File: config.mk
export PLATFORM = ihp-sg13g2
export DESIGN_NAME = tile_msg_sequencer_flat
export DESIGN_NICKNAME = d
export VERILOG_FILES = /design/src/rtl/tile_msg_sequencer_if.sv /design/src/rtl/tile_msg_sequencer.sv /design/src/flat_wrapper.sv
export SDC_FILE = /design/constraint.sdc
export NUM_CORES = 1
export LEC_CHECK = 0
export BUFFER_PORTS_ARGS = -buffer_cell sg13g2_buf_2
export CAP_MARGIN = 15
export CORE_UTILIZATION = 47
export DETAILED_ROUTE_END_ITERATION = 10
export PLACE_DENSITY = 0.86
export SETUP_SLACK_MARGIN = 0.2
export SYNTH_ARGS = -nofsm -noshare
export SYNTH_HDL_FRONTEND = slang
export SYNTH_SLANG_ARGS = --single-unit
File: constraint.sdc
create_clock -name clk -period 3.9 [get_ports clk]
set_input_delay 0.39 -clock clk [delete_from_list [all_inputs] [get_ports clk]]
set_output_delay 0.39 -clock clk [all_outputs]
set_load 0.02 [all_outputs]
File: src/rtl/tile_msg_sequencer_if.sv
// Message/memory/result bundle between a tile_msg_sequencer and its environment.
// master: the sequencer side (drives memory reads, tile messages, results).
// slave : the environment side (weight memory, neuron tile, host control).
//   start, vmemInit          host -> sequencer
//   memRdEn, memAddr         sequencer -> weight memory
//   memData                  weight memory -> sequencer (1 cycle after memRdEn)
//   tileReady, spikeIn,
//   vmemIn                   tile -> sequencer
//   msgControl, msgData,
//   msgVmem                  sequencer -> tile
//   busy, done, spikeOut,
//   vmemResult               sequencer -> host
interface tile_msg_sequencer_if #(
   parameter int size_data     = 8,
   parameter int size_vmem     = 16,
   parameter int size_tile     = 4,
   parameter int size_control  = 4,
   parameter int num_input     = 31,
   parameter int size_counters = $clog2(num_input)
);
   logic                           start;
   logic [size_vmem*size_tile-1:0] vmemInit;
   logic                           memRdEn;
   logic [size_counters-1:0]       memAddr;
   logic [size_data*size_tile-1:0] memData;
   logic                           tileReady;
   logic [size_control-1:0]        msgControl;
   logic [size_data*size_tile-1:0] msgData;
   logic [size_vmem*size_tile-1:0] msgVmem;
   logic                           spikeIn;
   logic [size_vmem*size_tile-1:0] vmemIn;
   logic                           busy;
   logic                           done;
   logic                           spikeOut;
   logic [size_vmem*size_tile-1:0] vmemResult;

   modport master (
      input  start, vmemInit, memData, tileReady, spikeIn, vmemIn,
      output memRdEn, memAddr, msgControl, msgData, msgVmem,
             busy, done, spikeOut, vmemResult
   );

   modport slave (
      output start, vmemInit, memData, tileReady, spikeIn, vmemIn,
      input  memRdEn, memAddr, msgControl, msgData, msgVmem,
             busy, done, spikeOut, vmemResult
   );
endinterface

File: src/rtl/tile_msg_sequencer.sv
// Host-side transmitter for one neuron tile. Sends RESET, SETUP, a stream of
// num_input weight words fetched from a synchronous weight memory, then
// FINISHED for finish_cycles cycles, and captures the tile's spike/Vmem result.
// Ports:
//   clk  - clock, rising edge
//   rst  - asynchronous active-high reset
//   bus  - tile_msg_sequencer_if.master (memory, tile message and result signals)
//
// state     | meaning
// ----------+-------------------------------------------------------------
// st_idle   | waiting for start, msgControl=STOP
// st_reset  | one cycle of RESET, loads msgVmem from vmemInit
// st_setup  | one cycle of SETUP, clears the issue counter
// st_stream | DATA; issues reads while tileReady and words remain
// st_finish | FINISHED for finish_cycles cycles, captures results on last
// st_done   | pulses done, returns to idle
module tile_msg_sequencer #(
   parameter int size_data     = 8,
   parameter int size_vmem     = 16,
   parameter int size_tile     = 4,
   parameter int size_control  = 4,
   parameter int num_input     = 31,
   parameter int size_counters = $clog2(num_input),
   parameter int finish_cycles = 3
) (
   input logic                   clk,
   input logic                   rst,
   tile_msg_sequencer_if.master  bus
);

   typedef enum logic [2:0] {
      st_idle,
      st_reset,
      st_setup,
      st_stream,
      st_finish,
      st_done
   } state_t;

   localparam logic [size_control-1:0] ctl_stop     = size_control'(0);
   localparam logic [size_control-1:0] ctl_reset    = size_control'(1);
   localparam logic [size_control-1:0] ctl_setup    = size_control'(2);
   localparam logic [size_control-1:0] ctl_data     = size_control'(6);
   localparam logic [size_control-1:0] ctl_finished = size_control'(8);

   localparam int fin_w = (finish_cycles > 1) ? $clog2(finish_cycles) : 1;
   // One extra bit so that num_input == 2**size_counters is representable.
   localparam logic [size_counters:0] num_k = (size_counters + 1)'(num_input);
   localparam logic [fin_w-1:0]       fin_load = fin_w'(finish_cycles - 1);

   state_t                         state, state_nxt;
   logic [size_counters:0]         k_cnt, k_nxt;
   logic [fin_w-1:0]               fin_cnt, fin_nxt;
   logic [size_control-1:0]        ctl_q, ctl_nxt;
   logic                           rd_en_q, rd_en_nxt;
   logic [size_counters-1:0]       addr_q, addr_nxt;
   logic [size_vmem*size_tile-1:0] vmem_q, vmem_nxt;
   logic                           busy_q, busy_nxt;
   logic                           done_q, done_nxt;
   logic                           capture;
   logic                           rd_valid;
   logic                           spike_q;
   logic [size_vmem*size_tile-1:0] result_q;

   always_ff @(posedge clk or posedge rst) begin
      if (rst) begin
         state    <= st_idle;
         k_cnt    <= '0;
         fin_cnt  <= '0;
         ctl_q    <= ctl_stop;
         rd_en_q  <= 1'b0;
         addr_q   <= '0;
         vmem_q   <= '0;
         busy_q   <= 1'b0;
         done_q   <= 1'b0;
         rd_valid <= 1'b0;
         spike_q  <= 1'b0;
         result_q <= '0;
      end else begin
         state    <= state_nxt;
         k_cnt    <= k_nxt;
         fin_cnt  <= fin_nxt;
         ctl_q    <= ctl_nxt;
         rd_en_q  <= rd_en_nxt;
         addr_q   <= addr_nxt;
         vmem_q   <= vmem_nxt;
         busy_q   <= busy_nxt;
         done_q   <= done_nxt;
         rd_valid <= rd_en_q;
         if (capture) begin
            spike_q  <= bus.spikeIn;
            result_q <= bus.vmemIn;
         end
      end
   end

   always_comb begin
      state_nxt = state;
      k_nxt     = k_cnt;
      fin_nxt   = fin_cnt;
      ctl_nxt   = ctl_stop;
      rd_en_nxt = 1'b0;
      addr_nxt  = addr_q;
      vmem_nxt  = vmem_q;
      busy_nxt  = 1'b1;
      done_nxt  = 1'b0;
      capture   = 1'b0;
      case (state)
         st_idle: begin
            busy_nxt = 1'b0;
            if (bus.start) state_nxt = st_reset;
         end
         st_reset: begin
            ctl_nxt   = ctl_reset;
            vmem_nxt  = bus.vmemInit;
            state_nxt = st_setup;
         end
         st_setup: begin
            ctl_nxt   = ctl_setup;
            k_nxt     = '0;
            state_nxt = st_stream;
         end
         st_stream: begin
            ctl_nxt = ctl_data;
            if (bus.tileReady && (k_cnt < num_k)) begin
               rd_en_nxt = 1'b1;
               addr_nxt  = k_cnt[size_counters-1:0];
               k_nxt     = k_cnt + 1'b1;
            end
            // The last read is in flight; DATA stays up one more cycle while
            // that word is presented, then FINISHED follows.
            if ((k_cnt == num_k) && rd_en_q) begin
               state_nxt = st_finish;
               fin_nxt   = fin_load;
            end
         end
         st_finish: begin
            ctl_nxt = ctl_finished;
            if (fin_cnt == '0) begin
               capture   = 1'b1;
               state_nxt = st_done;
            end else begin
               fin_nxt = fin_cnt - 1'b1;
            end
         end
         st_done: begin
            busy_nxt  = 1'b0;
            done_nxt  = 1'b1;
            state_nxt = st_idle;
         end
         default: state_nxt = st_idle;
      endcase
   end

   // The memory's output register is the pipeline stage for weight words, so
   // the word is forwarded in the cycle it arrives and zeroed otherwise.
   assign bus.msgData    = rd_valid ? bus.memData : '0;
   assign bus.memRdEn    = rd_en_q;
   assign bus.memAddr    = addr_q;
   assign bus.msgControl = ctl_q;
   assign bus.msgVmem    = vmem_q;
   assign bus.busy       = busy_q;
   assign bus.done       = done_q;
   assign bus.spikeOut   = spike_q;
   assign bus.vmemResult = result_q;

endmodule

File: src/flat_wrapper.sv
// flat-port wrapper written by rule: the top's interface ports become plain ports
module tile_msg_sequencer_flat 
#(
   parameter int size_data     = 8,
   parameter int size_vmem     = 16,
   parameter int size_tile     = 4,
   parameter int size_control  = 4,
   parameter int num_input     = 31,
   parameter int size_counters = $clog2(num_input),
   parameter int finish_cycles = 3
)
  (clk, rst, bus_start, bus_vmemInit, bus_memData, bus_tileReady, bus_spikeIn, bus_vmemIn, bus_memRdEn, bus_memAddr, bus_msgControl, bus_msgData, bus_msgVmem, bus_busy, bus_done, bus_spikeOut, bus_vmemResult);
  tile_msg_sequencer_if #(.size_data(size_data), .size_vmem(size_vmem), .size_tile(size_tile), .size_control(size_control), .num_input(num_input), .size_counters(size_counters)) bus_i ();
  input logic clk;
  input logic rst;
  input wire logic [$bits(bus_i.start)-1:0] bus_start;
  input wire logic [$bits(bus_i.vmemInit)-1:0] bus_vmemInit;
  input wire logic [$bits(bus_i.memData)-1:0] bus_memData;
  input wire logic [$bits(bus_i.tileReady)-1:0] bus_tileReady;
  input wire logic [$bits(bus_i.spikeIn)-1:0] bus_spikeIn;
  input wire logic [$bits(bus_i.vmemIn)-1:0] bus_vmemIn;
  output wire logic [$bits(bus_i.memRdEn)-1:0] bus_memRdEn;
  output wire logic [$bits(bus_i.memAddr)-1:0] bus_memAddr;
  output wire logic [$bits(bus_i.msgControl)-1:0] bus_msgControl;
  output wire logic [$bits(bus_i.msgData)-1:0] bus_msgData;
  output wire logic [$bits(bus_i.msgVmem)-1:0] bus_msgVmem;
  output wire logic [$bits(bus_i.busy)-1:0] bus_busy;
  output wire logic [$bits(bus_i.done)-1:0] bus_done;
  output wire logic [$bits(bus_i.spikeOut)-1:0] bus_spikeOut;
  output wire logic [$bits(bus_i.vmemResult)-1:0] bus_vmemResult;
  assign bus_i.start = bus_start;
  assign bus_i.vmemInit = bus_vmemInit;
  assign bus_i.memData = bus_memData;
  assign bus_i.tileReady = bus_tileReady;
  assign bus_i.spikeIn = bus_spikeIn;
  assign bus_i.vmemIn = bus_vmemIn;
  assign bus_memRdEn = bus_i.memRdEn;
  assign bus_memAddr = bus_i.memAddr;
  assign bus_msgControl = bus_i.msgControl;
  assign bus_msgData = bus_i.msgData;
  assign bus_msgVmem = bus_i.msgVmem;
  assign bus_busy = bus_i.busy;
  assign bus_done = bus_i.done;
  assign bus_spikeOut = bus_i.spikeOut;
  assign bus_vmemResult = bus_i.vmemResult;
  tile_msg_sequencer #(.size_data(size_data), .size_vmem(size_vmem), .size_tile(size_tile), .size_control(size_control), .num_input(num_input), .size_counters(size_counters), .finish_cycles(finish_cycles)) u_core (.clk(clk), .rst(rst), .bus(bus_i));
endmodule
==> results of run 1 <==
==> metal layers <==
metal,routed length (µm),part of all wire (%),vias up
Metal1,-,-,2360
Metal2,13600,50,2125
Metal3,13000,48,68
Metal4,407,1.5,0
Metal5,0,0,-
==> area by class of cell <==
cell class | count | area, µm²
Clock buffer | 49 | 1500
Clock inverter | 7 | 38.1
Fill cell | 979 | 7450
Inverter | 10 | 54.4
Multi-Input combinational cell | 217 | 3220
Sequential cell | 153 | 7500
Timing Repair Buffer | 383 | 3390
==> critical path, delay by kind of cell (launching register included) <==
family / cells / cell delay [ps]
and+or+nand+nor: 3 / 490
DFF: 1 / 240
muxes: 1 / 210
buffers and inverters: 3 / 740
==> placed cells by master, fill, tap and decap left out, types with 2 or more instances in the layout <==
cell type / count
buf_2: 337
nor2_1: 9
a21o_1: 2
nand3_1: 3
nand2_1: 3
nand3b_1: 2
a21oi_1: 4
dfrbpq_1: 153
o21ai_1: 6
inv_1: 17
mux2_1: 135
buf_16: 16
nand2_2: 2
nor3_1: 4
nand2b_1: 3
and2_1: 36
buf_8: 33
buf_1: 46
==> report_power, final <==
part	switching (mW)	internal [mW]
logic	0.528	0.505
registers	0.164	2.67
clock network	0.524	1.22
==> how the worst max path moves through the flow <==
stage / end / depth (start not counted) / slack (ps) / startpoint
3_5_place_dp: u_core.bus.vmemResult[36]$_DFFE_PP0P_ / 7 / 2120 / u_core.state[2]$_DFFE_PP0P_
6_report: u_core.bus.vmemResult[36]$_DFFE_PP0P_ / 7 / 2100 / u_core.state[2]$_DFFE_PP0P_
3_3_place_gp: u_core.bus.vmemResult[34]$_DFFE_PP0P_ / 7 / 2180 / u_core.state[2]$_DFFE_PP0P_
2_1_floorplan: u_core.bus.busy$_DFF_PP0_ / 1 / 700 / rst
5_1_grt: u_core.bus.vmemResult[47]$_DFFE_PP0P_ / 7 / 1940 / u_core.state[2]$_DFFE_PP0P_
4_1_cts: u_core.bus.vmemResult[36]$_DFFE_PP0P_ / 7 / 2100 / u_core.state[2]$_DFFE_PP0P_
==> stage by stage <==
step           hold WS [ps]  worst slack [ps]  total power [mW]  instances  utilization [%]
2_1_floorplan           260               696              3.42        403                -
3_3_place_gp            222              2180              3.86        763             61.2
3_5_place_dp            223              2120              3.89        763             61.2
4_1_cts                 181              2100              5.64        819             67.8
5_1_grt                 165              1940              5.80        819             67.8
6_report                205              2100              5.61        819             67.8
==> state kept, by name (all words and copies together) (netlist names), 2 cells and up <==
register	cells
u_core.fin_cnt	2
u_core.bus.msgControl	4
u_core.bus.msgVmem	64
u_core.k_cnt	6
u_core.state	3
u_core.bus.vmemResult	64
u_core.bus.memAddr	5
==> logic make-up (layout without fill, tap and decap cells) <==
kind of cell | Yosys count | after routing | share of synthesized area (%)
compound gates | 13 | 13 | 1.18
mux | 135 | 135 | 22.1
flops | 153 | 153 | 67.5
simple gates | 69 | 69 | 5.73
buf+inv | 33 | 449 | 3.55
==> run_results.csv, run 1 <==
group,metric,value,unit
outcome,status,"complete, but fails checks",
outcome,failed_checks,"fanout limit",
setup_path,cp-start-kind,"register",
timing,fmax,555,MHz
detailed_routing,vias,4553,
synthesis,synth_area,0.0111,mm²
setup_path,crit_type,"reg -> reg",
timing,fin_setup_tns,0,ps
min_path,worstHoldPathCells,2,
timing,finalHoldViolations,0,
setup_path,cp_max_fo,8,
place,port_buffers,337,
synthesis,yosysSeqAreaShare,67.5,%
timing,worst_pin_slew,286,ps
job,cap_viol_max_count,0,
cells_and_area,area_growth_syn_to_layout,41.4,%
setup_path,critPathArrivalTime,2050,ps
pwr,cellLeakagePower,617,nW
clock_network,cts_resized,0,
pwr,power_density,357,mW/mm²
detailed_routing,wire_per_inst,33.0,µm
global_route,grt_usage,10.0,%
global_route,use_metal4,0,%
clock_network,postCtsSetupRepairBufs,0,
timing,max-slew-margin-rel,88.6,%
timing,finClkSkew,7.17,ps
global_route,busiest_layer,"Metal2",
timing,fin_crit_sh,46.2,%
synthesis,syn-num-nets,568,
setup_path,rrSetupSlack,2100,ps
global_route,grt_pass1_wl,39600,µm
setup_path,r2r_cells,7,
synthesis,ys.flop_type,"dfrbpq_1",
synthesis,ys_ff_latch,153,
timing,final-setup-viol-count,0,
detailed_routing,drt_iter0_drc,242,
synthesis,synth_common_cells,"153 x dfrbpq_1, 135 x mux2_1, 36 x and2_1",
setup_path,rr_endpoint,"u_core.bus.vmemResult[36]$_DFFE_PP0P_",
setup_path,crit_required,4150,ps
floorplan,coreArea,0.0232,mm²
min_path,hold_class,"in -> reg",
detailed_routing,drc,0,
setup_path,slowest_delay,270,ps
setup_path,timing.rr.start,"u_core.state[2]$_DFFE_PP0P_",
synthesis,yosysMostFrequentCell,"dfrbpq_1",
synthesis,synth_top_area_share,67.5,%
global_route,grtUsagemetal3,16.8,%
clock_network,cts_inserted_buffers,49,
clock_network,ctsRootBufferMaster,"buf_8",
synthesis,synth_area_leader_cell,"dfrbpq_1",
pwr,peakVddDrop,6.22,mV
synthesis,syn_avg_cell_area,27.6,µm²
place,gp_congestion,0.661,
cells_and_area,antenna_cells,0,
cells_and_area,stdcell_area,0.0157,mm²
detailed_routing,dr.pass1.iters,4,
floorplan,rows,40,
min_path,hp-start,"bus_vmemIn[24]",
min_path,min_to,"u_core.bus.vmemResult[24]$_DFFE_PP0P_",
clock_network,hold_buffers,0,
setup_path,worstSetupEndpointType,"register",
setup_path,critical_path.most_common_cell,"buf_1",
clock_network,path_clk_slew,30,ps
clock_network,clk-insertion-delay-late,370,ps
floorplan,die_y,189,µm
setup_path,path_cells,"nor2b_2, nand2_2, nor3_2, buf_1, buf_1, buf_1, mux2_1",
cells_and_area,drive_above_1_share,47.7,%
floorplan,start_util,48.0,%
clock_network,cts_max_path_buffers,3,
floorplan,tapCellCount,0,
floorplan,ios,338,
detailed_routing,ant_nets,0,
global_route,grt_max_degree,17,
detailed_routing,via_per_inst,5.56,
synthesis,synth.area.top_cells,"dfrbpq_1 67%, mux2_1 22%, and2_1 2.9%, buf_8 1.5%, buf_4 0.91%",
global_route,antenna_found_initial,0,
floorplan,die_x,189,µm
clock_network,htree_levels,5,
timing,rsz0062_at_grt,"false",
cells_and_area,nets,979,
place,dpl.hpwl,21900,µm
synthesis,postSynthCellCount,403,
place,place_area,0.0142,mm²
timing,drv_fanout,1,
global_route,grt_use_metal2,24.0,%
timing,drv_slew,0,
timing,period_needed,1800,ps
floorplan,die_area,0.0356,mm²
detailed_routing,drt_wl_total,27000,µm
clock_network,cts_sinks,153,
clock_network,cts_tree,"built",
global_route,grt_pass1_vias,4950,
synthesis,yosys_warnings,1,
global_route,overflow,0,
setup_path,cp_slowest_cell,"buf_1",
synthesis,netlist-cell-type-count,26,
No activity file was read; power rests on OpenSTA's default activity.
==> run 2, diff against run 1 <==
Settings changed: ABC_AREA set to 1, CORE_UTILIZATION 47 to 42, PLACE_DENSITY 0.86 to 0.81.
Clock period 3.9 ns to 1.51 ns, I/O delays scaled along.
==> run 2 against run 1 <==
  * The run still ends with fanout limit unresolved
  * Critical endpoint is now bus_msgData[24]
  * Largest power group unchanged
  * Die area up 11%
  * Critical path type is now reg -> out
  * Register-to-register slack worse by 1800 ps
  * Clock power rose to 2.6 times the previous value
  * Sequential share of layout area down 6.4 points
  * Hold slack worse by 100 ps
  * Final cell count up 23%
  * Power rose to 3.4 times the previous value
  * Global-route usage up 1.1 points
  * Via count up 21%
  * Sequential power rose to 3.1 times the previous value
==> run_results.csv, run 2 <==
group,metric,value,unit
outcome,status,"complete, but fails checks",
outcome,failed_checks,"fanout limit",
cells_and_area,final_common_cell,"buf_2",
setup_path,critPathArrivalTime,1080,ps
detailed_routing,drt_iter0_drc,340,
synthesis,synthMuxAreaShare,20.9,%
job,cap_viol_max_count,0,
pwr,peakVddDrop,7.86,mV
synthesis,ys_ff_latch,153,
min_path,hp-start,"bus_start",
synthesis,ys.flop_type,"dfrbpq_1",
floorplan,tapCellCount,0,
place,dp.cells,817,
floorplan,die_x,198,µm
synthesis,syn_avg_cell_area,25.2,µm²
detailed_routing,ant_nets,0,
place,gp_congestion,0.604,
clock_network,htree_levels,5,
pwr,cellLeakagePower,700,nW
timing,hold_ws,100,ps
timing,worst_pin_slew,285,ps
synthesis,synth.area.top_cells,"dfrbpq_1 67%, mux2_1 21%, nand2_1 3.0%, inv_1 2.1%, buf_8 1.5%",
synthesis,synth_comb_area_leader,"multiplexers",
pwr,power_density,1040,mW/mm²
synthesis,synth_common_cells,"153 x dfrbpq_1, 129 x mux2_1, 47 x nand2_1",
floorplan,ios,338,
synthesis,yosysMostFrequentCell,"dfrbpq_1",
floorplan,die_y,198,µm
cells_and_area,final_cell_mix,"346 x buf_2, 153 x dfrbpq_1, 129 x mux2_1, 129 x dlygate4sd3_1, 50 x inv_1",
timing,drv_slew,0,
timing,drv_fanout,1,
timing,fin_crit_sh,81.3,%
setup_path,crit_required,1360,ps
cells_and_area,antenna_cells,0,
floorplan,coreArea,0.0259,mm²
timing,finalHoldViolations,0,
global_route,grt_pass1_vias,5658,
synthesis,synth_xor_area_share,0.129,%
timing,rsz0062_at_grt,"true",
detailed_routing,drc,0,
global_route,grt_usage,11.1,%
floorplan,start_util,43.3,%
setup_path,r2r_cells,5,
detailed_routing,via_per_inst,5.49,
setup_path,timing.rr.start,"u_core.state[1]$_DFFE_PP0P_",
synthesis,syn-num-nets,611,
clock_network,cts_sinks,153,
synthesis,synth_area_leader_cell,"dfrbpq_1",
place,preCtsSetupSlack,269,ps
synthesis,synth_compound_area_share,1.29,%
timing,period_needed,1230,ps
timing,finClkSkew,9.78,ps
detailed_routing,dr.pass1.iters,4,
timing,fin_setup_tns,0,ps
clock_network,cts_tree,"built",
synthesis,synth_area,0.0112,mm²
floorplan,rows,42,
floorplan,die_area,0.0394,mm²
setup_path,crit_type,"reg -> out",
min_path,hold_class,"in -> reg",
clock_network,path_clk_slew,20,ps
synthesis,synth-simple-area-share,5.93,%
setup_path,cp-startpoint,"u_core.rd_valid$_DFF_PP0_",
timing,max-slew-margin-rel,88.6,%
synthesis,yosys_warnings,1,
clock_network,ctsRootBufferMaster,"buf_8",
place,dpl.hpwl,21500,µm
global_route,grt_pass1_wl,47800,µm
synthesis,synth_top_area_share,66.8,%
clock_network,cts_max_path_buffers,3,
setup_path,cp_max_fo,8,
cells_and_area,drive_above_1_share,41.2,%
global_route,antenna_found_initial,0,
min_path,worstHoldPathCells,3,
detailed_routing,wire_per_inst,33.4,µm
cells_and_area,nets,1165,
detailed_routing,drt_wl_total,33600,µm
clock_network,clk-insertion-delay-late,370,ps
setup_path,worstSetupEndpointType,"output pin",
synthesis,postSynthCellCount,446,
timing,final-setup-viol-count,0,
setup_path,cp-start-kind,"register",
place,port_buffers,337,
synthesis,netlist-cell-type-count,24,
clock_network,cts_inserted_buffers,49,
synthesis,yosysSeqAreaShare,66.8,%
pwr,totalPowerFinal,18.8,mW
detailed_routing,vias,5514,
timing,fmax,815,MHz
timing,finalWorstSetupSlack,282,ps
cells_and_area,area_growth_syn_to_layout,61.5,%
cells_and_area,fin_cells,1005,
global_route,overflow,0,
global_route,grt_max_degree,17,
[run 2: timing repair]
| item | in CTS | in global routing |
|---|---|---|
| resized for setup | 0 | 3 |
| endpoints found under the hold margin | 129 | 0 |
| endpoints found under the setup margin | 0 | 53 |
| hold buffers | 129 | 0 |
| setup buffers | 0 | 3 |
[run 2: path summary, 6_finish.rpt]
check,to,slack [ps]
worst min-delay path,u_core.state[2]$_DFFE_PP0P_,100
max in group asynchronous,u_core.bus.msgVmem[47]$_DFFE_PP0P_,910
min in group asynchronous,u_core.bus.done$_DFF_PP0_,150
worst max register to register,u_core.bus.msgVmem[42]$_DFFE_PP0P_,290
worst min register to register,u_core.rd_valid$_DFF_PP0_,210
worst max-delay path,bus_msgData[24],280
[run 2: worst max-delay path, stage by stage, from the launching register on]
cell and delay [ps]:
dfrbpq_1 190, buf_1 150, buf_2 160, nand2_1 70, inv_1 40, buf_2 100
[run 2: cells by family (layout without fill, tap and decap cells)]
family	after synthesis	after routing
AOI/OAI and AO/OA	16	16
xor gates and xnor gates	1	1
buffers and inverters	67	626
DFF	153	153
muxes	129	129
and+or+nand+nor	80	80
[run 2: report_power, final]
group / internal, mW / switching [mW] / total [mW]
clock network: 3.15 / 1.41 / 4.56
logic: 2.64 / 2.73 / 5.36
registers: 8.14 / 0.761 / 8.90
[run 2: through the flow]
| step | area, µm² | utilization (%) |
|---|---|---|
| 6_report | 18100 | 70.0 |
| 5_1_grt | 18100 | 70.0 |
| 4_1_cts | 18100 | 69.8 |
| 3_5_place_dp | 14400 | 55.7 |
| 3_3_place_gp | 14400 | 55.7 |
| 2_1_floorplan | 11200 | - |
[run 2: per-layer routing]
layer	share of wire (%)	track usage, %	routed length [µm]	vias up
Metal5	0.057	0	19	-
Metal4	3.5	0.359	1170	8
Metal3	41	16.1	13700	157
Metal2	56	29.3	18700	2632
Metal1	-	-	-	2717
[run 2: area by class of cell]
| class | count | area [µm²] |
|---|---|---|
| inverter | 46 | 270 |
| clock inverter | 7 | 38.1 |
| sequential | 153 | 7500 |
| multi-input combinational | 226 | 3170 |
| clock buffer | 49 | 1500 |
| timing repair buffer | 524 | 5650 |
| fill | 993 | 7780 |
==> run 3, diff against run 2 <==
Settings changed: CORE_UTILIZATION 42 to 47, PLACE_DENSITY 0.81 to 0.86.
Clock period 1.51 ns to 1.3 ns, I/O delays scaled along.
==> run 3 against run 2 <==
  * The flow still finishes with violations (fanout limit)
  * Cell area up 3.9%
  * Register-to-register slack worse by 170 ps
  * Critical path depth unchanged
  * Utilization up 11 points
  * Critical path type unchanged
  * Critical endpoint is now bus_msgData[29]
==> run_results.csv, run 3 (same netlist as run 2, synthesis figures left out) <==
group,metric,value,unit
detailed_routing,drc,0,
detailed_routing,dr.pass1.iters,4,
setup_path,critPathArrivalTime,1070,ps
clock_network,path_clk_slew,30,ps
cells_and_area,final_common_cell,"buf_2",
outcome,failed_checks,"fanout limit",
setup_path,cp_max_fo,8,
setup_path,path_cells,"buf_8, buf_16, nand2_1, inv_2, buf_8",
clock_network,cts_sinks,153,
timing,finClkSkew,8.67,ps
cells_and_area,nFillCells,698,
detailed_routing,vias,6160,
place,gp_congestion,0.600,
timing,fmax,830,MHz
timing,fin_crit_sh,92.6,%
global_route,grt_usage,13.5,%
global_route,grt_pass1_vias,5973,
min_path,hp-start,"bus_start",
place,port_buffers,337,
timing,fin_setup_tns,0,ps
timing,drv_fanout,1,
setup_path,critical_path.most_common_cell,"buf_8",
floorplan,tapCellCount,0,
timing,max-slew-margin-rel,90.4,%
detailed_routing,ant_nets,0,
floorplan,coreArea,0.0233,mm²
setup_path,crit_required,1170,ps
place,place_area,0.0146,mm²
floorplan,start_util,48.2,%
setup_path,worstSetupEndpointType,"output pin",
global_route,antenna_found_initial,0,
setup_path,cp-startpoint,"u_core.rd_valid$_DFF_PP0_",
timing,period_needed,1200,ps
detailed_routing,drt_wl_total,41300,µm
pwr,totalPowerFinal,22.8,mW
global_route,grt_pass1_wl,52800,µm
timing,final-setup-viol-count,0,
clock_network,cts_inserted_buffers,49,
setup_path,cp-start-kind,"register",
timing,finalHoldViolations,0,
timing,worst_pin_slew,242,ps
pwr,cellLeakagePower,524,nW
detailed_routing,drt_iter0_drc,571,
timing,rsz0062_at_grt,"true",
floorplan,die_area,0.0359,mm²
timing,finalWorstSetupSlack,95.8,ps
outcome,status,"complete, but fails checks",
detailed_routing,via_per_inst,6.00,
setup_path,slowest_delay,210,ps
clock_network,cts_tree,"built",
clock_network,ctsRootBufferMaster,"buf_8",
clock_network,cts_max_path_buffers,3,
cells_and_area,nets,1186,
pwr,power_density,1210,mW/mm²
floorplan,rows,40,
setup_path,crit_type,"reg -> out",
clock_network,clk-insertion-delay-late,380,ps
place,preCtsSetupSlack,136,ps
cells_and_area,stdcell_area,0.0188,mm²
job,cap_viol_max_count,0,
pwr,peakVddDrop,18.1,mV
cells_and_area,drive_above_1_share,45.5,%
timing,drv_slew,0,
place,dpl.hpwl,22000,µm
floorplan,ios,338,
cells_and_area,final_cell_mix,"334 x buf_2, 149 x dfrbpq_1, 130 x dlygate4sd3_1",
clock_network,htree_levels,5,
global_route,overflow,0,
global_route,grt_max_degree,17,
setup_path,cp_slowest_cell,"dfrbpq_2",
min_path,hold_class,"in -> reg",
floorplan,die_x,190,µm
cells_and_area,antenna_cells,0,
setup_path,timing.rr.start,"u_core.state[1]$_DFFE_PP0P_",
detailed_routing,wire_per_inst,40.3,µm
cells_and_area,area_growth_syn_to_layout,67.8,%
floorplan,die_y,190,µm
[run 3: cell types whose count changed in the layout (fill, tap and decap cells not counted)]
cell           change
inv_1             -19
buf_1              +2
buf_2             -12
buf_4              +3
inv_2             +19
nand2_2           +12
dfrbpq_2           +4
dlygate4sd3_1      +1
buf_16             +1
dfrbpq_1           -4
buf_8             +26
nand2_1           -12
[run 3: final timing paths]
path / to / slack (ps) / cells after the start
setup reg to reg: u_core.k_cnt[4]$_DFFE_PP0P_ / 120 / 9
max in group asynchronous: u_core.bus.vmemResult[39]$_DFFE_PP0P_ / 300 / 6
hold / removal: u_core.state[2]$_DFFE_PP0P_ / 80 / 3
setup / recovery: bus_msgData[29] / 100 / 5
hold reg to reg: u_core.rd_valid$_DFF_PP0_ / 230 / 0
min in group asynchronous: u_core.bus.msgVmem[5]$_DFFE_PP0P_ / 390 / 3
[run 3: critical path: cells and delay by family (launching register included)]
family	cells	cell delay (ps)
buf+inv	4	390
simple gates	1	100
flops	1	210
[run 3: metrics by stage]
stage,std cells,util [%],hold WS (ps)
after floorplan,446,-,258
after detailed placement,826,62.6,211
after global placement,826,62.6,211
after global routing,1026,80.9,59.1
after CTS,1012,78.8,1.46
final,1026,80.9,84.5
[run 3: area by class of cell]
cell class / instances / area, µm² / area share, %
timing repair buffer: 545 / 6280 / 33.3
clock inverter: 7 / 38.1 / 0.202
multi-input combinational: 226 / 3210 / 17.0
clock buffer: 49 / 1500 / 7.98
sequential: 153 / 7500 / 39.8
inverter: 46 / 305 / 1.62
[run 3: where the power goes]
group	internal [mW]	switching, mW
sequential	9.46	1.03
clock	3.66	1.75
combinational	3.33	3.56
[run 3: timing repair]
action                                 4_1_cts  5_1_grt
pin swaps                                    2        4
hold buffers                               129        1
resized for setup                           21       53
setup endpoints to repair                   53      116
setup buffers                                1       13
endpoints found under the hold margin      129        1
[run 3: per-layer routing]
| metal | wire length (µm) | up-vias | GRT usage [%] |
|---|---|---|---|
| Metal5 | 15 | - | 0 |
| Metal4 | 2990 | 4 | 0.783 |
| Metal3 | 15600 | 334 | 18.2 |
| Metal2 | 22700 | 3058 | 37.5 |
| Metal1 | - | 2764 | - |
